Note: the PDK is modified. The flow below ran on ASAP7 with modified .lib files, in which the cells' delays, pin capacitances and power were randomly rescaled. The results are therefore not those of the original ASAP7. The other PDK files (.lef, .gds, wire RC) are unchanged.

File: src/rtl/faims_sweep_ctrl.sv
// Sweep sequencer for the FAIMS drive: soft-start ramp, stepped dwell sweep, soft-stop.
// Parameter updates to the FAIMS block land only on period boundaries.
module faims_sweep_ctrl #(
  parameter int PERIOD_W = 10,
  parameter int WORK_W   = 8,
  parameter int DWELL_W  = 24
) (
  input  logic                CLK,
  input  logic                i_reset,
  input  logic                i_start,
  input  logic                i_abort,
  input  logic [PERIOD_W-1:0] i_cfgPeriod,
  input  logic [PERIOD_W-1:0] i_cfgPulseLen,
  input  logic [WORK_W-1:0]   i_workStart,
  input  logic [WORK_W-1:0]   i_workStop,
  input  logic [WORK_W-1:0]   i_workStep,
  input  logic [DWELL_W-1:0]  i_dwell,
  output logic                o_faimsEnable,
  output logic [PERIOD_W-1:0] o_parFaimsPeriod,
  output logic [PERIOD_W-1:0] o_parFaimsPulseLen,
  output logic [WORK_W-1:0]   o_parWork,
  output logic                o_busy,
  output logic                o_done,
  output logic                o_stepTick,
  output logic [7:0]          o_stepIndex,
  output logic                o_err
);

  typedef enum logic [2:0] {
    S_IDLE     = 3'd0,
    S_RAMP     = 3'd1,
    S_DWELL    = 3'd2,
    S_RAMPDOWN = 3'd3,
    S_DONE     = 3'd4
  } state_t;

  state_t state_r;
  state_t state_s;

  logic [PERIOD_W-1:0] period_sh_r;
  logic [PERIOD_W-1:0] pulse_sh_r;
  logic [WORK_W-1:0]   start_sh_r;
  logic [WORK_W-1:0]   stop_sh_r;
  logic [WORK_W-1:0]   step_sh_r;
  logic [DWELL_W-1:0]  dwell_sh_r;

  logic [PERIOD_W-1:0] cnt_r;
  logic [PERIOD_W-1:0] cnt_s;
  logic [DWELL_W-1:0]  dwell_cnt_r;
  logic [DWELL_W-1:0]  dwell_cnt_s;
  logic [WORK_W-1:0]   work_r;
  logic [WORK_W-1:0]   work_s;
  logic [7:0]          step_index_r;
  logic [7:0]          step_index_s;
  logic                enable_r;
  logic                enable_s;
  logic                busy_r;
  logic                busy_s;
  logic                done_r;
  logic                done_s;
  logic                tick_r;
  logic                tick_s;
  logic                err_r;
  logic                err_s;

  logic                cfg_ok_s;
  logic                accept_s;
  logic                active_s;
  logic                bt_s;
  logic                step_done_s;
  logic                over_s;
  logic [WORK_W:0]     next_work_s;
  logic [DWELL_W-1:0]  dwell_eff_s;

  // Pulse must fit twice inside the period so the drive waveform keeps a gap.
  function automatic logic cfg_valid(
    input logic [PERIOD_W-1:0] per,
    input logic [PERIOD_W-1:0] pul,
    input logic [WORK_W-1:0]   ws,
    input logic [WORK_W-1:0]   we,
    input logic [WORK_W-1:0]   wst
  );
    logic [PERIOD_W:0] dbl;
    dbl = {pul, 1'b0};
    cfg_valid = (per >= PERIOD_W'(4)) && (pul != {PERIOD_W{1'b0}}) &&
                (dbl < {1'b0, per}) && (wst != {WORK_W{1'b0}}) && (ws <= we);
  endfunction

  assign cfg_ok_s    = cfg_valid(i_cfgPeriod, i_cfgPulseLen, i_workStart, i_workStop, i_workStep);
  assign accept_s    = (state_r == S_IDLE) && i_start && cfg_ok_s;
  assign active_s    = (state_r == S_RAMP) || (state_r == S_DWELL) || (state_r == S_RAMPDOWN);
  assign bt_s        = active_s && (cnt_r == (period_sh_r - PERIOD_W'(1)));
  assign dwell_eff_s = (dwell_sh_r == {DWELL_W{1'b0}}) ? DWELL_W'(1) : dwell_sh_r;
  assign step_done_s = (state_r == S_DWELL) && bt_s && (dwell_cnt_r >= (dwell_eff_s - DWELL_W'(1)));
  // One extra bit so a step past the top of the range is seen instead of wrapping.
  assign next_work_s = {1'b0, work_r} + {1'b0, step_sh_r};
  assign over_s      = next_work_s > {1'b0, stop_sh_r};

  // State register.
  always_ff @(posedge CLK or posedge i_reset) begin
    if (i_reset) begin
      state_r <= S_IDLE;
    end else begin
      state_r <= state_s;
    end
  end

  // Next-state decode.
  always_comb begin
    state_s = state_r;
    case (state_r)
      S_IDLE: begin
        if (accept_s) begin
          state_s = (i_workStart == {WORK_W{1'b0}}) ? S_DWELL : S_RAMP;
        end else begin
          state_s = S_IDLE;
        end
      end
      S_RAMP: begin
        if (i_abort) begin
          state_s = S_RAMPDOWN;
        end else if (bt_s && ((work_r + WORK_W'(1)) == start_sh_r)) begin
          state_s = S_DWELL;
        end else begin
          state_s = S_RAMP;
        end
      end
      S_DWELL: begin
        if (i_abort) begin
          state_s = S_RAMPDOWN;
        end else if (step_done_s && over_s) begin
          state_s = S_RAMPDOWN;
        end else begin
          state_s = S_DWELL;
        end
      end
      S_RAMPDOWN: begin
        if (work_r == {WORK_W{1'b0}}) begin
          state_s = S_DONE;
        end else begin
          state_s = S_RAMPDOWN;
        end
      end
      S_DONE:  state_s = S_IDLE;
      default: state_s = S_IDLE;
    endcase
  end

  // Next values of counters and registered outputs.
  always_comb begin
    cnt_s        = cnt_r;
    dwell_cnt_s  = dwell_cnt_r;
    work_s       = work_r;
    step_index_s = step_index_r;
    err_s        = err_r;
    case (state_r)
      S_IDLE: begin
        cnt_s       = {PERIOD_W{1'b0}};
        dwell_cnt_s = {DWELL_W{1'b0}};
        work_s      = {WORK_W{1'b0}};
        if (i_start) begin
          err_s = ~cfg_ok_s;
          if (cfg_ok_s) begin
            step_index_s = 8'd0;
          end else begin
            step_index_s = step_index_r;
          end
        end else begin
          err_s = err_r;
        end
      end
      S_RAMP: begin
        cnt_s       = bt_s ? {PERIOD_W{1'b0}} : (cnt_r + PERIOD_W'(1));
        dwell_cnt_s = {DWELL_W{1'b0}};
        if (!i_abort && bt_s) begin
          work_s = work_r + WORK_W'(1);
        end else begin
          work_s = work_r;
        end
      end
      S_DWELL: begin
        cnt_s = bt_s ? {PERIOD_W{1'b0}} : (cnt_r + PERIOD_W'(1));
        if (i_abort) begin
          dwell_cnt_s = dwell_cnt_r;
        end else if (step_done_s) begin
          dwell_cnt_s = {DWELL_W{1'b0}};
          if (!over_s) begin
            work_s       = next_work_s[WORK_W-1:0];
            step_index_s = (step_index_r == 8'd255) ? 8'd255 : (step_index_r + 8'd1);
          end else begin
            work_s = work_r;
          end
        end else if (bt_s) begin
          dwell_cnt_s = dwell_cnt_r + DWELL_W'(1);
        end else begin
          dwell_cnt_s = dwell_cnt_r;
        end
      end
      S_RAMPDOWN: begin
        cnt_s = bt_s ? {PERIOD_W{1'b0}} : (cnt_r + PERIOD_W'(1));
        if (bt_s && (work_r != {WORK_W{1'b0}})) begin
          work_s = work_r - WORK_W'(1);
        end else begin
          work_s = work_r;
        end
      end
      S_DONE: begin
        cnt_s  = {PERIOD_W{1'b0}};
        work_s = {WORK_W{1'b0}};
      end
      default: begin
        cnt_s  = {PERIOD_W{1'b0}};
        work_s = {WORK_W{1'b0}};
      end
    endcase

    enable_s = (state_s == S_RAMP) || (state_s == S_DWELL) || (state_s == S_RAMPDOWN);
    busy_s   = (state_s != S_IDLE);
    done_s   = (state_s == S_DONE);
    // A tick marks every dwell start, both the first entry and each re-entry after a step.
    tick_s   = (state_s == S_DWELL) && ((state_r != S_DWELL) || step_done_s);
  end

  // Datapath, shadow and output registers.
  always_ff @(posedge CLK or posedge i_reset) begin
    if (i_reset) begin
      cnt_r        <= {PERIOD_W{1'b0}};
      dwell_cnt_r  <= {DWELL_W{1'b0}};
      work_r       <= {WORK_W{1'b0}};
      step_index_r <= 8'd0;
      enable_r     <= 1'b0;
      busy_r       <= 1'b0;
      done_r       <= 1'b0;
      tick_r       <= 1'b0;
      err_r        <= 1'b0;
      period_sh_r  <= {PERIOD_W{1'b0}};
      pulse_sh_r   <= {PERIOD_W{1'b0}};
      start_sh_r   <= {WORK_W{1'b0}};
      stop_sh_r    <= {WORK_W{1'b0}};
      step_sh_r    <= {WORK_W{1'b0}};
      dwell_sh_r   <= {DWELL_W{1'b0}};
    end else begin
      cnt_r        <= cnt_s;
      dwell_cnt_r  <= dwell_cnt_s;
      work_r       <= work_s;
      step_index_r <= step_index_s;
      enable_r     <= enable_s;
      busy_r       <= busy_s;
      done_r       <= done_s;
      tick_r       <= tick_s;
      err_r        <= err_s;
      if (accept_s) begin
        period_sh_r <= i_cfgPeriod;
        pulse_sh_r  <= i_cfgPulseLen;
        start_sh_r  <= i_workStart;
        stop_sh_r   <= i_workStop;
        step_sh_r   <= i_workStep;
        dwell_sh_r  <= i_dwell;
      end
    end
  end

  assign o_faimsEnable      = enable_r;
  assign o_parFaimsPeriod   = period_sh_r;
  assign o_parFaimsPulseLen = pulse_sh_r;
  assign o_parWork          = work_r;
  assign o_busy             = busy_r;
  assign o_done             = done_r;
  assign o_stepTick         = tick_r;
  assign o_stepIndex        = step_index_r;
  assign o_err              = err_r;

endmodule

File: config.mk
export PLATFORM = asap7
export DESIGN_NAME = faims_sweep_ctrl
export DESIGN_NICKNAME = d
export VERILOG_FILES = /design/src/rtl/faims_sweep_ctrl.sv
export SDC_FILE = /design/constraint.sdc
export NUM_CORES = 1
export LEC_CHECK = 0
export ABC_CLOCK_PERIOD_IN_PS = 1230
export BUFFER_PORTS_ARGS = -buffer_cell BUFx2_ASAP7_75t_R
export CAP_MARGIN = 10
export CORE_UTILIZATION = 60
export CORNER = WC
export CTS_BUF_LIST = BUFx16f_ASAP7_75t_R
export DETAILED_ROUTE_END_ITERATION = 16
export PLACE_DENSITY_LB_ADDON = 0.05
export SYNTH_ARGS = -nofsm -noshare
export SYNTH_HDL_FRONTEND = slang
export SYNTH_SLANG_ARGS = --single-unit
export TNS_END_PERCENT = 30
export WC_NLDM_LIB_FILES = /design/modified/asap7sc7p5t_AO_RVT_SS_nldm_211120.lib /design/modified/asap7sc7p5t_INVBUF_RVT_SS_nldm_220122.lib /design/modified/asap7sc7p5t_OA_RVT_SS_nldm_211120.lib /design/modified/asap7sc7p5t_SIMPLE_RVT_SS_nldm_211120.lib /design/modified/asap7sc7p5t_SEQ_RVT_SS_nldm_220123.lib
File: constraint.sdc
# times in ps, capacitances in fF
create_clock -name CLK -period 1230 [get_ports CLK]
set_clock_uncertainty 15 [all_clocks]
set_input_delay 123 -clock CLK [delete_from_list [all_inputs] [get_ports CLK]]
set_output_delay 123 -clock CLK [all_outputs]
set_load 0.5 [all_outputs]
File: asap7_excerpts/config.mk
# Excerpt of asap7/config.mk
# The design's config.mk overrides what is set with ?=.
export DONT_USE_CELLS          = *x1p*_ASAP7* *xp*_ASAP7*
export DONT_USE_CELLS          += SDF* ICG*
export IO_PLACER_H             ?= M4
export IO_PLACER_V             ?= M5
export MIN_ROUTING_LAYER       ?= M2
export MIN_CLK_ROUTING_LAYER   ?= M4
export MAX_ROUTING_LAYER       ?= M7
File: asap7_excerpts/tech.lef
# Excerpt of asap7/lef/asap7_tech_1x_201209.lef
LAYER M1
  TYPE ROUTING ;
  DIRECTION VERTICAL ;
  PITCH 0.036 ;
  WIDTH 0.018 ;
END M1
LAYER M2
  TYPE ROUTING ;
  DIRECTION HORIZONTAL ;
  WIDTH 0.018 ;
  PITCH 0.045 0.036 ;
END M2
LAYER M3
  TYPE ROUTING ;
  DIRECTION VERTICAL ;
  PITCH 0.036 ;
  WIDTH 0.018 ;
END M3
LAYER M4
  TYPE ROUTING ;
  DIRECTION HORIZONTAL ;
  PITCH 0.048 ;
  WIDTH 0.024 ;
END M4
LAYER M5
  TYPE ROUTING ;
  DIRECTION VERTICAL ;
  PITCH 0.048 ;
  WIDTH 0.024 ;
END M5
LAYER M6
  TYPE ROUTING ;
  DIRECTION HORIZONTAL ;
  PITCH 0.064 ;
  WIDTH 0.032 ;
END M6
LAYER M7
  TYPE ROUTING ;
  DIRECTION VERTICAL ;
  PITCH 0.064 ;
  WIDTH 0.032 ;
  TYPE ROUTING ;
  DIRECTION VERTICAL ;
END M7
# Excerpt of asap7/lef/asap7sc7p5t_28_R_1x_220121a.lef
SITE asap7sc7p5t
  CLASS CORE ;
  SIZE 0.054 BY 0.270 ;
END asap7sc7p5t
File: asap7_excerpts/setRC.tcl
# Excerpt of asap7/setRC.tcl
# Resistance in kohm and capacitance in fF, per um of wire. Final timing uses extracted values instead.
set_layer_rc -layer M2 -resistance 4.62311E-02 -capacitance 1.84542E-01
set_layer_rc -layer M3 -resistance 3.63251E-02 -capacitance 1.53955E-01
set_layer_rc -layer M4 -resistance 2.03083E-02 -capacitance 1.89434E-01
set_layer_rc -layer M5 -resistance 1.93005E-02 -capacitance 1.71593E-01
set_layer_rc -layer M6 -resistance 1.18619E-02 -capacitance 1.76146E-01
set_layer_rc -layer M7 -resistance 1.25311E-02 -capacitance 1.47030E-01
set_wire_rc -signal -resistance 3.23151E-02 -capacitance 1.73323E-01
set_wire_rc -clock -resistance 5.13971E-02 -capacitance 1.44549E-01
File: asap7_excerpts/modified/cells.lib
/* modified .lib: these are not the original PDK's values */
/* Excerpt of the modified library that the flow read. It holds, for a selection of cell families,
   the type with the most instances after synthesis of the first run. It also covers part of the
   worst setup path after layout of the first run. Some of that path's arcs have their delay table,
   with only the index points near the path's slews and loads. Where several tables fit an arc's
   edges, the slowest sets its delay; tables that set no delay on this path are left out. The other
   tables are samples, cut to their first index points. Units and nominal conditions, the same in
   each file, are given once. Other cells, attributes and tables are omitted. */
/* /design/modified/asap7sc7p5t_AO_RVT_SS_nldm_211120.lib (modified) */
library (asap7sc7p5t_AO_RVT_SS_nldm_211120) {
  delay_model : table_lookup;
  capacitive_load_unit (1,ff);
  leakage_power_unit : "1pW";
  time_unit : "1ps";
  voltage_unit : "1V";
  input_threshold_pct_fall : 50;
  input_threshold_pct_rise : 50;
  nom_voltage : 0.63;
  output_threshold_pct_fall : 50;
  output_threshold_pct_rise : 50;
  slew_lower_threshold_pct_fall : 10;
  slew_lower_threshold_pct_rise : 10;
  slew_upper_threshold_pct_fall : 90;
  slew_upper_threshold_pct_rise : 90;
  lu_table_template (delay_template_7x7_x1) {
    variable_1 : input_net_transition;
    variable_2 : total_output_net_capacitance;
  }
  cell (AO21x1_ASAP7_75t_R) {
    area : 0.08748;
    leakage_power () {
      value : 1834.91;
    }
    pin (Y) {
      direction : output;
      function : "(A1 * A2) + (B)";
      timing () {
        related_pin : "A1";
        timing_sense : positive_unate;
        timing_type : combinational;
        cell_rise (delay_template_7x7_x1) {
          index_1 ("5, 10, 20");
          index_2 ("0.72, 1.44, 2.88");
          values ( \
            "20.1149, 24.3952, 32.2813", \
            "21.1443, 25.4271, 33.312", \
            "23.1352, 27.3901, 35.2775" \
          );
        }
      }
    }
    pin (A1) {
      direction : input;
      capacitance : 0.571102;
    }
    pin (A2) {
      direction : input;
      capacitance : 0.58636;
    }
    pin (B) {
      direction : input;
      capacitance : 0.587347;
    }
  }
}
/* /design/modified/asap7sc7p5t_INVBUF_RVT_SS_nldm_220122.lib (modified) */
library (asap7sc7p5t_INVBUF_RVT_SS_nldm_211120) {
  lu_table_template (delay_template_7x7_x1) {
    variable_1 : input_net_transition;
    variable_2 : total_output_net_capacitance;
  }
  cell (BUFx2_ASAP7_75t_R) {
    area : 0.0729;
    leakage_power () {
      value : 1678.45;
    }
    pin (Y) {
      direction : output;
      function : "A";
      timing () {
        related_pin : "A";
        timing_sense : positive_unate;
        timing_type : combinational;
        cell_rise (delay_template_7x7_x1) {
          index_1 ("5, 10");
          index_2 ("1.44, 2.88");
          values ( \
            "30.0207, 36.5369", \
            "32.3542, 38.8995" \
          );
        }
      }
    }
    pin (A) {
      direction : input;
      capacitance : 0.754685;
    }
  }
  cell (INVx1_ASAP7_75t_R) {
    area : 0.04374;
    leakage_power () {
      value : 693.015;
    }
    pin (Y) {
      direction : output;
      function : "!A";
      timing () {
        related_pin : "A";
        timing_sense : negative_unate;
        timing_type : combinational;
        cell_fall (delay_template_7x7_x1) {
          index_1 ("40, 80, 160");
          index_2 ("1.44, 2.88, 5.76");
          values ( \
            "30.8289, 41.8207, 60.093", \
            "42.2539, 57.6764, 80.3606", \
            "57.4694, 78.721, 110.921" \
          );
        }
      }
    }
    pin (A) {
      direction : input;
      capacitance : 0.601917;
    }
  }
}
/* /design/modified/asap7sc7p5t_OA_RVT_SS_nldm_211120.lib (modified) */
library (asap7sc7p5t_OA_RVT_SS_nldm_211120) {
  lu_table_template (delay_template_7x7_x1) {
    variable_1 : input_net_transition;
    variable_2 : total_output_net_capacitance;
  }
  power_lut_template (power_template_7x7_x1) {
    variable_1 : input_transition_time;
    variable_2 : total_output_net_capacitance;
  }
  cell (OA21x2_ASAP7_75t_R) {
    area : 0.10206;
    leakage_power () {
      value : 2620.46;
    }
    pin (Y) {
      direction : output;
      function : "(A1 * B) + (A2 * B)";
      internal_power () {
        related_pin : "B";
        when : "(!A1 * A2)";
        rise_power (power_template_7x7_x1) {
          index_1 ("5, 10, 20");
          index_2 ("1.44, 2.88");
          values ( \
            "0.0825924, 0.0862206", \
            "0.0814368, 0.0849372", \
            "0.079485, 0.0826548" \
          );
        }
      }
    }
    pin (A1) {
      direction : input;
      capacitance : 0.672037;
    }
    pin (A2) {
      direction : input;
      capacitance : 0.71123;
    }
    pin (B) {
      direction : input;
      capacitance : 0.696406;
    }
  }
  cell (OAI21x1_ASAP7_75t_R) {
    area : 0.11664;
    pin (Y) {
      direction : output;
      function : "(!A1 * !A2) + (!B)";
      timing () {
        related_pin : "A2";
        timing_sense : negative_unate;
        timing_type : combinational;
        cell_rise (delay_template_7x7_x1) {
          index_1 ("20, 40");
          index_2 ("5.76, 11.52");
          values ( \
            "44.4453, 76.1969", \
            "48.845, 80.6168" \
          );
        }
      }
    }
    pin (A1) {
      direction : input;
      capacitance : 1.34699;
    }
    pin (A2) {
      direction : input;
      capacitance : 1.14542;
    }
    pin (B) {
      direction : input;
      capacitance : 1.5295;
    }
  }
}
/* /design/modified/asap7sc7p5t_SIMPLE_RVT_SS_nldm_211120.lib (modified) */
library (asap7sc7p5t_SIMPLE_RVT_SS_nldm_211120) {
  lu_table_template (delay_template_7x7_x1) {
    variable_1 : input_net_transition;
    variable_2 : total_output_net_capacitance;
  }
  power_lut_template (power_template_7x7_x1) {
    variable_1 : input_transition_time;
    variable_2 : total_output_net_capacitance;
  }
  cell (AND3x1_ASAP7_75t_R) {
    area : 0.08748;
    leakage_power () {
      value : 1884.75;
    }
    pin (Y) {
      direction : output;
      function : "(A * B * C)";
      timing () {
        related_pin : "A";
        timing_sense : positive_unate;
        timing_type : combinational;
        cell_rise (delay_template_7x7_x1) {
          index_1 ("5, 10, 20");
          index_2 ("0.72, 1.44");
          values ( \
            "44.9846, 53.1679", \
            "46.6826, 54.8177", \
            "50.5749, 58.7339" \
          );
        }
      }
    }
    pin (A) {
      direction : input;
      capacitance : 0.817515;
    }
    pin (B) {
      direction : input;
      capacitance : 0.761588;
    }
    pin (C) {
      direction : input;
      capacitance : 0.760411;
    }
  }
  cell (MAJx2_ASAP7_75t_R) {
    area : 0.13122;
    leakage_power () {
      value : 2448.49;
    }
    pin (Y) {
      direction : output;
      function : "(A * B) + (A * C) + (B * C)";
      timing () {
        related_pin : "B";
        timing_sense : positive_unate;
        timing_type : combinational;
        when : "(A * !C)";
        cell_fall (delay_template_7x7_x1) {
          index_1 ("10, 20, 40");
          index_2 ("1.44, 2.88, 5.76");
          values ( \
            "56.7064, 63.5591, 74.7603", \
            "59.8731, 66.7476, 77.9338", \
            "67.3732, 74.3541, 85.5636" \
          );
        }
      }
    }
    pin (A) {
      direction : input;
      capacitance : 0.561439;
    }
    pin (B) {
      direction : input;
      capacitance : 1.05669;
    }
    pin (C) {
      direction : input;
      capacitance : 0.891447;
    }
  }
  cell (NAND2x1_ASAP7_75t_R) {
    area : 0.08748;
    leakage_power () {
      value : 764.925;
    }
    pin (Y) {
      direction : output;
      function : "(!A) + (!B)";
      timing () {
        related_pin : "A";
        timing_sense : negative_unate;
        timing_type : combinational;
        cell_fall (delay_template_7x7_x1) {
          index_1 ("80, 160, 320");
          index_2 ("2.88, 5.76, 11.52");
          values ( \
            "40.6956, 56.8159, 84.5327", \
            "52.6124, 73.0765, 105.93", \
            "67.3234, 95.7665, 137.969" \
          );
        }
      }
    }
    pin (A) {
      direction : input;
      capacitance : 1.02664;
    }
    pin (B) {
      direction : input;
      capacitance : 1.02613;
    }
  }
  cell (NOR2x1_ASAP7_75t_R) {
    area : 0.08748;
    leakage_power () {
      value : 919.72;
    }
    pin (Y) {
      direction : output;
      function : "(!A * !B)";
      timing () {
        related_pin : "A";
        timing_sense : negative_unate;
        timing_type : combinational;
        cell_rise (delay_template_7x7_x1) {
          index_1 ("5, 10");
          index_2 ("0.72, 1.44");
          values ( \
            "11.9924, 15.9915", \
            "13.396, 17.4248" \
          );
        }
      }
    }
    pin (A) {
      direction : input;
      capacitance : 1.07183;
    }
    pin (B) {
      direction : input;
      capacitance : 1.08945;
    }
  }
  cell (OR2x2_ASAP7_75t_R) {
    area : 0.08748;
    leakage_power () {
      value : 1443.64;
    }
    pin (Y) {
      direction : output;
      function : "(A) + (B)";
      timing () {
        related_pin : "B";
        timing_sense : positive_unate;
        timing_type : combinational;
        cell_fall (delay_template_7x7_x1) {
          index_1 ("40, 80");
          index_2 ("1.44, 2.88, 5.76");
          values ( \
            "63.501, 70.823, 82.9008", \
            "77.4533, 85.1029, 97.5768" \
          );
        }
      }
    }
    pin (A) {
      direction : input;
      capacitance : 0.662248;
    }
    pin (B) {
      direction : input;
      capacitance : 0.681549;
    }
  }
  cell (TIEHIx1_ASAP7_75t_R) {
    area : 0.04374;
    leakage_power () {
      value : 0.880246;
    }
    pin (H) {
      direction : output;
      function : "1";
    }
  }
  cell (XNOR2x2_ASAP7_75t_R) {
    area : 0.16038;
    leakage_power () {
      value : 3739.15;
    }
    pin (Y) {
      direction : output;
      function : "(A * B) + (!A * !B)";
      timing () {
        related_pin : "B";
        timing_sense : positive_unate;
        timing_type : combinational;
        when : "A";
        cell_rise (delay_template_7x7_x1) {
          index_1 ("80, 160");
          index_2 ("1.44, 2.88");
          values ( \
            "80.1245, 88.9327", \
            "102.217, 111.455" \
          );
        }
      }
      internal_power () {
        related_pin : "B";
        when : "!A";
        rise_power (power_template_7x7_x1) {
          index_1 ("5, 10, 20");
          index_2 ("1.44, 2.88");
          values ( \
            "0.265679, 0.26947", \
            "0.263248, 0.266959", \
            "0.26085, 0.264582" \
          );
        }
      }
    }
    pin (A) {
      direction : input;
      capacitance : 0.938279;
    }
    pin (B) {
      direction : input;
      capacitance : 0.893143;
    }
  }
}
/* /design/modified/asap7sc7p5t_SEQ_RVT_SS_nldm_220123.lib (modified) */
library (asap7sc7p5t_SEQ_RVT_SS_nldm_220123) {
  lu_table_template (delay_template_7x7) {
    variable_1 : input_net_transition;
    variable_2 : total_output_net_capacitance;
  }
  power_lut_template (passive_power_template_7x1) {
    variable_1 : input_transition_time;
  }
  cell (DFFASRHQNx1_ASAP7_75t_R) {
    area : 0.37908;
    leakage_power () {
      value : 4845.31;
    }
    pin (QN) {
      direction : output;
      function : "IQN";
      timing () {
        related_pin : "CLK";
        timing_sense : non_unate;
        timing_type : rising_edge;
        cell_fall (delay_template_7x7) {
          index_1 ("10, 20, 40, 80");
          index_2 ("2.88, 5.76");
          values ( \
            "95.175, 113.657", \
            "98.4897, 116.98", \
            "104.712, 123.19", \
            "114.66, 133.157" \
          );
        }
      }
    }
    pin (CLK) {
      direction : input;
      capacitance : 0.420963;
      internal_power () {
        when : "(!D * !RESETN * !SETN * !QN)";
        rise_power (passive_power_template_7x1) {
          index_1 ("5, 10");
          values ( \
            "0.104011, 0.103241" \
          );
        }
      }
    }
    pin (D) {
      direction : input;
      capacitance : 0.511977;
    }
    pin (RESETN) {
      direction : input;
      capacitance : 0.682904;
    }
    pin (SETN) {
      direction : input;
      capacitance : 0.995618;
    }
    ff (IQN,IQNN) {
      clear : "!SETN";
      clocked_on : "CLK";
      next_state : "!D";
      preset : "!RESETN";
    }
  }
}
(results with the modified .lib)
---- The excerpt's cells in the synthesized netlist of the first run ----
cells by type
  library cell                   number  total area (sq um)
  DFFASRHQNx1                    125     47.385
  INVx1                          110     4.811
  OA21x2                         94      9.594
  NAND2x1                        70      6.124
  AND3x1                         54      4.724
  OR2x2                          48      4.199
  XNOR2x2                        42      6.736
  BUFx2                          29      2.114
  AO21x1                         26      2.274
  MAJx2                          22      2.887
  NOR2x1                         21      1.837
  OAI21x1                        18      2.100
  TIEHIx1                        1       0.044
  types not in the excerpt (36)  253     30.662
  total                          913     125.490

---- Worst setup path after layout of the first run, arc by arc ----
Loads are pin plus wire capacitance. Wire resistance can move a delay away from a plain table lookup.
start of the path
  kind .................................... reg-to-reg
  clock arrival at the launching flip-flop .. 124.0 ps
arcs
  library cell  arc      transitions  wire delay to the input (ps)  input transition (ps)  load capacitance (fF)  arc delay (ps)  arrival at the output (ps)
  DFFASRHQNx1   CLK->QN  rise->fall   0.0                           21.8                   3.70                   104.2           228.2
  OR2x2         B->Y     fall->fall   0.1                           62.4                   1.59                   72.1            300.4
  FAx1          CI->CON  fall->rise   0.1                           27.5                   0.69                   42.8            343.3
  INVx1         A->Y     rise->fall   0.1                           76.4                   1.50                   41.9            385.3
  FAx1          CI->CON  fall->rise   0.1                           44.3                   1.43                   61.5            446.8
  FAx1          CI->CON  rise->fall   0.1                           109.2                  0.64                   57.6            504.4
  INVx1         A->Y     fall->rise   0.0                           66.3                   1.48                   43.4            547.9
  FAx1          CI->CON  rise->fall   0.1                           51.5                   2.56                   65.5            613.5
  FAx1          CI->CON  fall->rise   0.1                           98.4                   1.72                   85.7            699.2
  XNOR2x2       B->Y     rise->rise   0.1                           121.4                  1.05                   89.1            788.4
  XNOR2x2       B->Y     rise->fall   0.1                           29.4                   1.73                   87.0            875.6
  MAJx2         B->Y     fall->fall   0.1                           33.2                   1.16                   63.5            939.1
  MAJx2         C->Y     fall->fall   0.1                           22.6                   2.28                   62.3            1001.5
  OR3x1         B->Y     fall->fall   0.1                           30.0                   1.33                   73.9            1075.5
  OAI21x1       A2->Y    fall->rise   0.2                           35.5                   8.52                   62.4            1138.1
  NAND2x1       A->Y     rise->fall   1.3                           118.9                  9.31                   82.7            1222.1
  OAI22x1       B2->Y    fall->rise   1.4                           116.5                  0.60                   34.1            1257.5
at the end point
  arrival time ............................ 1257.6 ps
  data required time ...................... 1300.1 ps
  setup slack ............................. 42.6 ps

(results with the modified .lib)
==> results of run 1 <==
-- synthesized netlist by cell type (3+ instances only) --
master,instances
AO21x1,26
OR5x1,4
OAI22x1,6
AOI21x1,19
AO221x1,6
XNOR2x1,4
AO22x1,6
AND4x1,24
OA21x2,94
BUFx6f,4
OR3x1,44
AND5x2,3
OAI21x1,18
NAND2x1,70
BUFx2,29
OR4x1,21
AND2x2,27
INVx1,110
AO32x1,7
AND5x1,6
OA22x2,5
DFFASRHQNx1,125
OR2x2,48
BUFx3,3
NOR2x1,21
AOI211x1,3
MAJx2,22
NAND3x1,3
OA211x2,14
FAx1,5
XOR2x2,19
AND3x1,54
XNOR2x2,42
-- path summary, 6_finish.rpt --
| path | startpoint | end | slack, ps | depth (start not counted) |
|---|---|---|---|---|
| max | step_sh_r[0] | o_parWork[4] | 43 | 16 |
| max reg2reg | step_sh_r[0] | o_parWork[4] | 43 | 16 |
| min reg2reg | o_stepIndex[5] | o_stepIndex[5] | 68 | 1 |
| min in group asynchronous | i_reset | o_parFaimsPulseLen[9] | 57 | 2 |
| min | i_workStop[3] | stop_sh_r[3] | 21 | 2 |
| max in group asynchronous | i_reset | o_parWork[1] | 892 | 3 |
-- report_power, final --
group,leakage (nW),internal [mW],switching [mW]
sequential,358,0.0656,0.0444
combinational,1150,0.105,0.142
clock,124,0.0475,0.0518
-- logic make-up (layout without fill, tap and decap cells) --
family | Yosys count | in the layout | share of synthesized area, %
simple gates | 335 | 335 | 25.2
flops | 125 | 125 | 37.8
compound gates | 213 | 213 | 19.3
xor+xnor | 65 | 65 | 8.35
fa+ha+maj | 27 | 27 | 3.11
other cells | 1 | 125 | 0.0349
buf+inv | 147 | 278 | 6.29
-- metal layers --
layer,up-vias,global-route usage (%)
M5,0,3.25
M2,5116,27.3
M7,-,0
M4,102,3.41
M1,3498,-
M6,0,0
M3,565,25.6
-- flip-flops by register name (all words and copies together), names as in the netlist, 2 cells and up --
name	flops
start_sh_r	8
o_parWork	8
o_parFaimsPulseLen	10
o_stepIndex	8
dwell_cnt_r	24
dwell_sh_r	24
state_r	2
o_parFaimsPeriod	10
step_sh_r	8
cnt_r	10
stop_sh_r	8
-- final cells by class --
| class | instances | share of cell area (%) |
|---|---|---|
| clock buffers | 17 | 3.69 |
| multi-input cells | 640 | 47.5 |
| well taps | 106 | 2.09 |
| tie cells | 125 | 3.70 |
| flip-flops and latches | 125 | 32.1 |
| repair buffers | 136 | 6.82 |
| clock inverters | 15 | 0.780 |
| inverters | 110 | 3.31 |
-- stage by stage --
stage | hold slack, ps | util [%]
2_1_floorplan | 62.0 | -
3_3_place_gp | 67.8 | 68.4
3_5_place_dp | 66.8 | 68.4
4_1_cts | 21.2 | 71.6
5_1_grt | 17.2 | 71.6
6_report | 21.0 | 71.6
==> run summary, run 1 <==
Fin. max-slew vios: 0
Syn Area/Cell: 0.137 sq um
Die Y: 16.5 microns
M3 Wirelength: 1380 microns
Slowest-stage cell, CP: DFFASRHQNx1
Vias post-DR: 9281
Top cells by area, synth: DFFASRHQNx1 (38%), OA21x2 (7.6%), XNOR2x2 (5.4%)
Min cycle time layout: 1187 ps
Placeable Area: 206 sq um
Outcome: finished clean
Post-CTS Setup Bufs: 0
Post-CTS sizing: 0
Site Rows: 53
DRT M2 WL: 909 microns
H-tree levels: 4
Async SR Flop Fraction: 100%
Final instance area: 148 sq um
GRT Residual Overflow: 0
CTS Hold Bufs: 0
Non-Filler Instances: 1274
Commonest non-fill, non-tap cell in the layout: BUFx2
CP most frequent cell: FAx1
Critical path cell sequence: OR2x2, FAx1, INVx1, FAx1, FAx1, INVx1, FAx1, FAx1, XNOR2x2, XNOR2x2, MAJx2, MAJx2, OR3x1, OAI21x1, NAND2x1, OAI22x1
Synth Register Bits: 125
Pwr dens: 3100 nW/um^2
Critical path data required time: 1300 ps
Nets: 1232
Root Buffer Master: BUFx16f
DIE AREA: 271 sq um
Crit start category: flop
Crit-path leading delay family: adder cells
Starting density of the core: 60.8%
Post-placement cell area: 141 sq um
Max-Cap Viols: 0
Fmax: 842 MHz
Final Hold Fails: 0
Setup violators final: 0
Total power: 0.457 mW
Synth unique cells: 49
DR iter-0 viols: 208
Largest net degree at the start of global routing: 91
RePlAce Congestion: 0.606
Longest Clk Path Bufs: 2
Routed Antenna Nets: 0
Post-Synthesis Cell Area: 125 sq um
Number of global-route vias before repair: 8590
GRT Util Overall: 12.2%
Slowest cell delay on critical path: 104 ps
# fillers: 1113
Area occupied by multi-input gates: 70.2 sq um
Setup TNS: 0 ps
Yosys top cell area share: 37.8%
Dpl hpwl: 2000 microns
I/O pin total: 113
Cell taking the most area after synthesis: DFFASRHQNx1
Via density per instance: 7.28
First-pass GRT wire length: 4220 microns
Uppermost routed layer: M5
PortBufs: 112
Sequential fraction of the synthesis area: 37.8%
Cells after DPL: 1242
CP arrival: 1258 ps
Critical path class: reg2reg
CTS buffer count: 17
Post-route DRC violation count: 0
TritonCTS Sinks: 125
Crit Path Max Fanout: 10
Slew HR: 17.2%
Worst-case vdd ir drop: 1.61 mV
Worst-margin pin slew: 265 ps
Fin crit share: 96.5%
RSZ-0062 raised after global routing: no
Total iterations of the first detailed-routing run: 4
Wire length on M4: 268 microns
CTS tree: done
Pre-CTS setup slack: 61.4 ps
Critical path endpoint category: flop
Ys Warns: 1
Final wirelength: 2640 microns
Layout area overhead: 17.7%
Cells after synthesis: 913
Die W: 16.5 microns
Reg area: 47.4 sq um
PnR worst setup slack: 42.6 ps
Antenna cells: 0
Most frequent cells in the layout: BUFx2 (133), DFFASRHQNx1 (125), TIEHIx1 (125), INVx1 (111), OA21x2 (94)
Hold Path Class: in2reg
Routed wire per std cell: 2.07 microns
Post-synth top flop: DFFASRHQNx1
Sum of buffers and inverters on the critical path: 2
Clock transition at path regs: 24 ps
Worst skew pair latency: 127 ps
Layout cell share with drive strength beyond 1: 39.2%
P_leak: 1640 nW
Power figures use the tool's default switching activity.
==> inputs of run 2 (changes only) <==
CTS_BUF_LIST = default   (was BUFx16f_ASAP7_75t_R)
PLACE_DENSITY = 0.93   (was default)
PLACE_DENSITY_LB_ADDON = default   (was 0.05)
(results with the modified .lib)
==> run 2 against run 1 <==
Cell area is 3.8% higher. Worst setup slack worse by 25 ps. Clock-buffer cell count is 2 higher. Sequential share of layout area is 1.2 points lower. Non-clock buffer count is 99 higher. Critical path depth is 3 lower. Combinational power is 2% higher. Total power is 2.8% lower. Final cell count is 7.7% higher. Via count is 10% higher.
==> run summary, run 2 (same netlist as run 1, synthesis figures left out) <==
I/O pin total: 113 (unchanged)
Dpl hpwl: 1940 microns (was 2000 microns)
Area occupied by multi-input gates: 70.2 sq um (unchanged)
Layout cell share with drive strength beyond 1: 44.2% (was 39.2%)
Longest Clk Path Bufs: 2 (unchanged)
Setup violators final: 0 (unchanged)
Routed wire per std cell: 2.07 microns (about the same)
Commonest non-fill, non-tap cell in the layout: BUFx2 (unchanged)
Critical path data required time: 1365 ps (was 1300 ps)
First-pass GRT wire length: 4520 microns (was 4220 microns)
Fin crit share: 98.6% (was 96.5%)
Final Hold Fails: 0 (unchanged)
Worst skew pair latency: 190 ps (was 127 ps)
DRT M2 WL: 892 microns (was 909 microns)
Total iterations of the first detailed-routing run: 4 (unchanged)
Fmax: 825 MHz (was 842 MHz)
Final wirelength: 2840 microns (was 2640 microns)
Setup TNS: 0 ps (unchanged)
M3 Wirelength: 1480 microns (was 1380 microns)
PortBufs: 112 (unchanged)
Hold Path Class: in2reg (unchanged)
Largest registers: dwell_cnt_r: 24 flops, dwell_sh_r: 24 flops (unchanged)
CTS buffer count: 17 (unchanged)
Pwr dens: 2900 nW/um^2 (was 3100 nW/um^2)
Post-placement cell area: 141 sq um (about the same)
Min cycle time layout: 1213 ps (was 1187 ps)
DR iter-0 viols: 368 (was 208)
Layout area overhead: 22.1% (was 17.7%)
# fillers: 880 (was 1113)
Critical path class: reg2reg (unchanged)
Fin. max-slew vios: 0 (unchanged)
Non-Filler Instances: 1372 (was 1274)
Post-route DRC violation count: 0 (unchanged)
Reg area: 47.4 sq um (unchanged)
Slew HR: 20.2% (was 17.2%)
Most frequent cells in the layout: BUFx2 (232), DFFASRHQNx1 (125), TIEHIx1 (125), INVx1 (108), OA21x2 (94) (was BUFx2 (133), DFFASRHQNx1 (125), TIEHIx1 (125), INVx1 (111), OA21x2 (94))
Hold slack: 6.96 ps (was 21.0 ps)
CTS tree: done (unchanged)
Wire length on M4: 362 microns (was 268 microns)
TritonCTS Sinks: 125 (unchanged)
Site Rows: 53 (unchanged)
Worst-margin pin slew: 255 ps (was 265 ps)
Die W: 16.5 microns (unchanged)
Die Y: 16.5 microns (unchanged)
GRT Residual Overflow: 0 (unchanged)
Antenna cells: 0 (unchanged)
Outcome: finished clean (unchanged)
Clock transition at path regs: 33 ps (was 24 ps)
P_leak: 1680 nW (was 1640 nW)
Final instance area: 153 sq um (was 148 sq um)
Starting density of the core: 60.8% (unchanged)
Critical path endpoint category: flop (unchanged)
Final core occ: 74.3% (was 71.6%)
CP arrival: 1348 ps (was 1258 ps)
Worst-case vdd ir drop: 1.18 mV (was 1.61 mV)
Post-CTS Setup Bufs: 0 (unchanged)
Routed Antenna Nets: 0 (unchanged)
Cells after DPL: 1236 (was 1242)
Via density per instance: 7.45 (was 7.28)
Crit Path Max Fanout: 17 (was 10)
H-tree levels: 4 (unchanged)
Crit start category: flop (unchanged)
Nets: 1331 (was 1232)
Max-Cap Viols: 0 (unchanged)
RePlAce Congestion: 0.592 (was 0.606)
RSZ-0062 raised after global routing: yes (was no)
GRT Util Overall: 13.0% (was 12.2%)
Root Buffer Master: BUFx4 (was BUFx16f)
Placeable Area: 206 sq um (unchanged)
R2r setup slk: 17 ps (was 43 ps)
Largest net degree at the start of global routing: 84 (was 91)
DIE AREA: 271 sq um (unchanged)
Vias post-DR: 10200 (was 9281)
Number of global-route vias before repair: 9423 (was 8590)
[run 2: changes by cell type in the layout (fill, tap and decap cells not counted), sizes merged]
cell / delta
BUF: +101
INV: -3
[run 2: area by class of cell]
class                      count  area share, %
clock buffer                  19           2.46
clock inverter                12          0.732
inverter                     110           3.19
multi-input combinational    640           45.8
sequential                   125           30.9
tap                          106           2.02
tie                          125           3.57
timing repair buffer         235           11.3
[run 2: worst paths after layout]
path / from / endpoint / depth (start not counted)
worst min-delay path: i_cfgPulseLen[0] / o_parFaimsPulseLen[0] / 4
worst min register to register: o_stepIndex[2] / o_stepIndex[2] / 1
worst max-delay path: dwell_sh_r[3] / o_parWork[4] / 13
max in group asynchronous: i_reset / o_parWork[1] / 4
min in group asynchronous: i_reset / dwell_sh_r[6] / 3
worst max register to register: dwell_sh_r[3] / o_parWork[4] / 13
[run 2: report_power, final]
| group | internal (mW) | switching, mW | total (mW) |
|---|---|---|---|
| Clock | 0.0341 | 0.0454 | 0.0796 |
| Combinational | 0.106 | 0.144 | 0.251 |
| Sequential | 0.0653 | 0.0481 | 0.114 |
| Total | 0.205 | 0.238 | 0.445 |
[run 2: what timing repair did]
item	CTS	global route
endpoints found under the hold margin	96	14
gates resized for setup	0	0
hold buffers	91	14
setup endpoints to repair	0	7
[run 2: worst max-delay path: stages, from the launching register on]
cell and delay (ps):
DFFASRHQNx1 120, AND4x2 128, AND4x2 129, NAND3x2 78
BUFx2 103, AND3x1 61, XNOR2x2 75, XNOR2x2 87
OR4x1 88, OA31x2 40, OA221x2 60, OAI21x1 67
NAND2x1 83, OAI22x1 34
[run 2: layer usage]
| metal | part of all wire, % | global-route usage (%) |
|---|---|---|
| M5 | 3.6 | 3.69 |
| M2 | 31 | 28.4 |
| M3 | 52 | 27.9 |
| M6 | 0.035 | 0 |
| M7 | 0 | 0 |
| M4 | 13 | 3.34 |
[run 2: per-stage QoR]
| stage | power [mW] | worst slack, ps |
|---|---|---|
| floorplan | 0.314 | 49.9 |
| finish | 0.445 | 17.2 |
| detailed placement | 0.354 | 53.2 |
| CTS | 0.438 | 27.8 |
| global placement | 0.349 | 70.1 |
| global route | 0.460 | -16.1 |
==> inputs of run 3 (changes only) <==
ABC_CLOCK_PERIOD_IN_PS = 1410   (was 1230)
CAP_MARGIN = default   (was 10)
clock period = 1410 ps   (was 1230 ps; I/O delays follow)
(results with the modified .lib)
==> run 3 against run 2 <==
Clock power down 10%. Maximum frequency shrank 5.4%. Largest cell class unchanged. Cell area decreased by 3.5%. Critical path type unchanged. Critical endpoint unchanged.
==> run summary, run 3 (same netlist as run 1, synthesis figures left out) <==
Hold Path Class: in2async (was in2reg)
Number of global-route vias before repair: 8693 (was 9423)
R2r setup slk: 127 ps (was 17 ps)
Reg2reg start: dwell_sh_r[0] (was dwell_sh_r[3])
Largest registers: dwell_cnt_r: 24 flops, dwell_sh_r: 24 flops (unchanged)
Slowest-stage cell, CP: AND4x2 (unchanged)
Commonest non-fill, non-tap cell in the layout: BUFx2 (unchanged)
DR iter-0 viols: 232 (was 368)
Worst skew pair latency: 191 ps (was 190 ps)
CP most frequent cell: AND4x2
First-pass GRT wire length: 4200 microns (was 4520 microns)
Pwr dens: 2590 nW/um^2 (was 2900 nW/um^2)
Max-Cap Viols: 0 (unchanged)
Longest Clk Path Bufs: 2 (unchanged)
Placeable Area: 206 sq um (unchanged)
Routed wire per std cell: 2.03 microns (was 2.07 microns)
Post-CTS sizing: 0 (unchanged)
TritonCTS Sinks: 125 (unchanged)
Critical path endpoint category: flop (unchanged)
Post-route DRC violation count: 0 (unchanged)
P_leak: 1610 nW (was 1680 nW)
Site Rows: 53 (unchanged)
GRT Util Overall: 11.9% (was 13.0%)
Slew HR: 23.4% (was 20.2%)
Min cycle time layout: 1283 ps (was 1213 ps)
Fin crit share: 91.0% (was 98.6%)
Die Y: 16.5 microns (unchanged)
Sum of buffers and inverters on the critical path: 0 (was 1)
Critical path data required time: 1544 ps (was 1365 ps)
Vias post-DR: 9625 (was 10200)
Nets: 1254 (was 1331)
Cells after DPL: 1222 (was 1236)
Final core occ: 71.7% (was 74.3%)
Total iterations of the first detailed-routing run: 4 (unchanged)
Post-placement cell area: 140 sq um (was 141 sq um)
CP arrival: 1417 ps (was 1348 ps)
GRT Residual Overflow: 0 (unchanged)
Crit start category: flop (unchanged)
PortBufs: 112 (unchanged)
CP Launch Point: dwell_sh_r[0] (was dwell_sh_r[3])
Die W: 16.5 microns (unchanged)
Non-Filler Instances: 1295 (was 1372)
RePlAce Congestion: 0.613 (was 0.592)
Final instance area: 148 sq um (was 153 sq um)
Most frequent cells in the layout: BUFx2 (155), DFFASRHQNx1 (125), TIEHIx1 (125), INVx1 (108), OA21x2 (94) (was BUFx2 (232), DFFASRHQNx1 (125), TIEHIx1 (125), INVx1 (108), OA21x2 (94))
Critical path class: reg2reg (unchanged)
Final wirelength: 2630 microns (was 2840 microns)
CTS buffer count: 17 (unchanged)
PnR worst setup slack: 127 ps (was 17.2 ps)
RSZ-0062 raised after global routing: no (was yes)
I/O pin total: 113 (unchanged)
Worst-margin pin slew: 245 ps (was 255 ps)
Critical path cell sequence: AND4x2, AND4x2, NAND3x2, AND5x1, XNOR2x1, XNOR2x2, OR3x1, OR4x1, OA221x2, OAI21x1, NAND2x1, OAI22x1 (was AND4x2, AND4x2, NAND3x2, BUFx2, AND3x1, XNOR2x2, XNOR2x2, OR4x1, OA31x2, OA221x2, OAI21x1, NAND2x1, OAI22x1)
CTS tree: done (unchanged)
Crit Path Max Fanout: 28 (was 17)
Worst-case vdd ir drop: 1.05 mV (was 1.18 mV)
Fin. max-slew vios: 0 (unchanged)
DIE AREA: 271 sq um (unchanged)
Pre-CTS setup slack: 170 ps (was 53.2 ps)
Largest net degree at the start of global routing: 82 (was 84)
Via density per instance: 7.43 (was 7.45)
Layout area overhead: 17.8% (was 22.1%)
H-tree levels: 4 (unchanged)
Slowest cell delay on critical path: 160 ps (was 129 ps)
Crit-path leading delay family: simple AND/OR/NAND/NOR gates (unchanged)
Outcome: finished clean (unchanged)
Routed Antenna Nets: 0 (unchanged)
Layout cell share with drive strength beyond 1: 40.5% (was 44.2%)
Worst R2R End: o_parWork[4] (unchanged)
Root Buffer Master: BUFx4 (unchanged)
Cell depth of the worst setup path: 12 (was 13)
Fmax: 780 MHz (was 825 MHz)
Starting density of the core: 60.8% (unchanged)
Dpl hpwl: 1910 microns (was 1940 microns)
Setup violators final: 0 (unchanged)
Antenna cells: 0 (unchanged)
Clock transition at path regs: 33 ps (about the same)
Final Hold Fails: 0 (unchanged)
Setup TNS: 0 ps (unchanged)
Worst reg2reg path depth: 12 (was 13)
==> run 3: metrics by stage <==
| stage | hold slack [ps] | power, mW |
|---|---|---|
| global placement | 67.9 | 0.302 |
| detailed placement | 69.4 | 0.306 |
| CTS | 1.25 | 0.380 |
| global route | 1.64 | 0.396 |
| finish | 4.47 | 0.382 |
| floorplan | 62.0 | 0.274 |
==> run 3: worst max-delay path by stage <==
stage	slack, ps	end
detailed placement	170	o_parWork[4]
global route	115	o_parWork[4]
CTS	149	o_parWork[4]
finish	127	o_parWork[4]
floorplan	230	o_stepIndex[3]
global placement	183	o_parWork[4]
==> run 3: power by group <==
part,leakage [nW],switching [mW],internal (mW)
Sequential,358,0.0513,0.0570
Combinational,1160,0.111,0.0898
Clock,91.6,0.0402,0.0311
==> run 3: routing by layer <==
| layer | vias up | routed length (microns) | part of all wire, % | GRT usage [%] |
|---|---|---|---|---|
| M3 | 790 | 1360 | 52 | 25.0 |
| M2 | 5186 | 866 | 33 | 27.6 |
| M4 | 108 | 327 | 12 | 2.85 |
| M6 | 0 | 0 | 0 | 0 |
| M1 | 3541 | - | - | - |
| M5 | 0 | 80 | 3.0 | 2.85 |
| M7 | - | 0 | 0 | 0 |
==> run 3: what timing repair did <==
action,in CTS,in global routing
hold endpoints to repair,39,3
hold buffers,39,3
setup buffers,0,0
==> run 3: final cells by class <==
cell class	instances	area [sq um]
Timing Repair Buffer	158	11.8
Clock buffer	20	3.98
Multi-Input combinational cell	640	70.2
Inverter	110	4.88
Clock inverter	11	1.09
Tie cell	125	5.47
Tap cell	106	3.09
Sequential cell	125	47.4
Fill cell	930	58.5
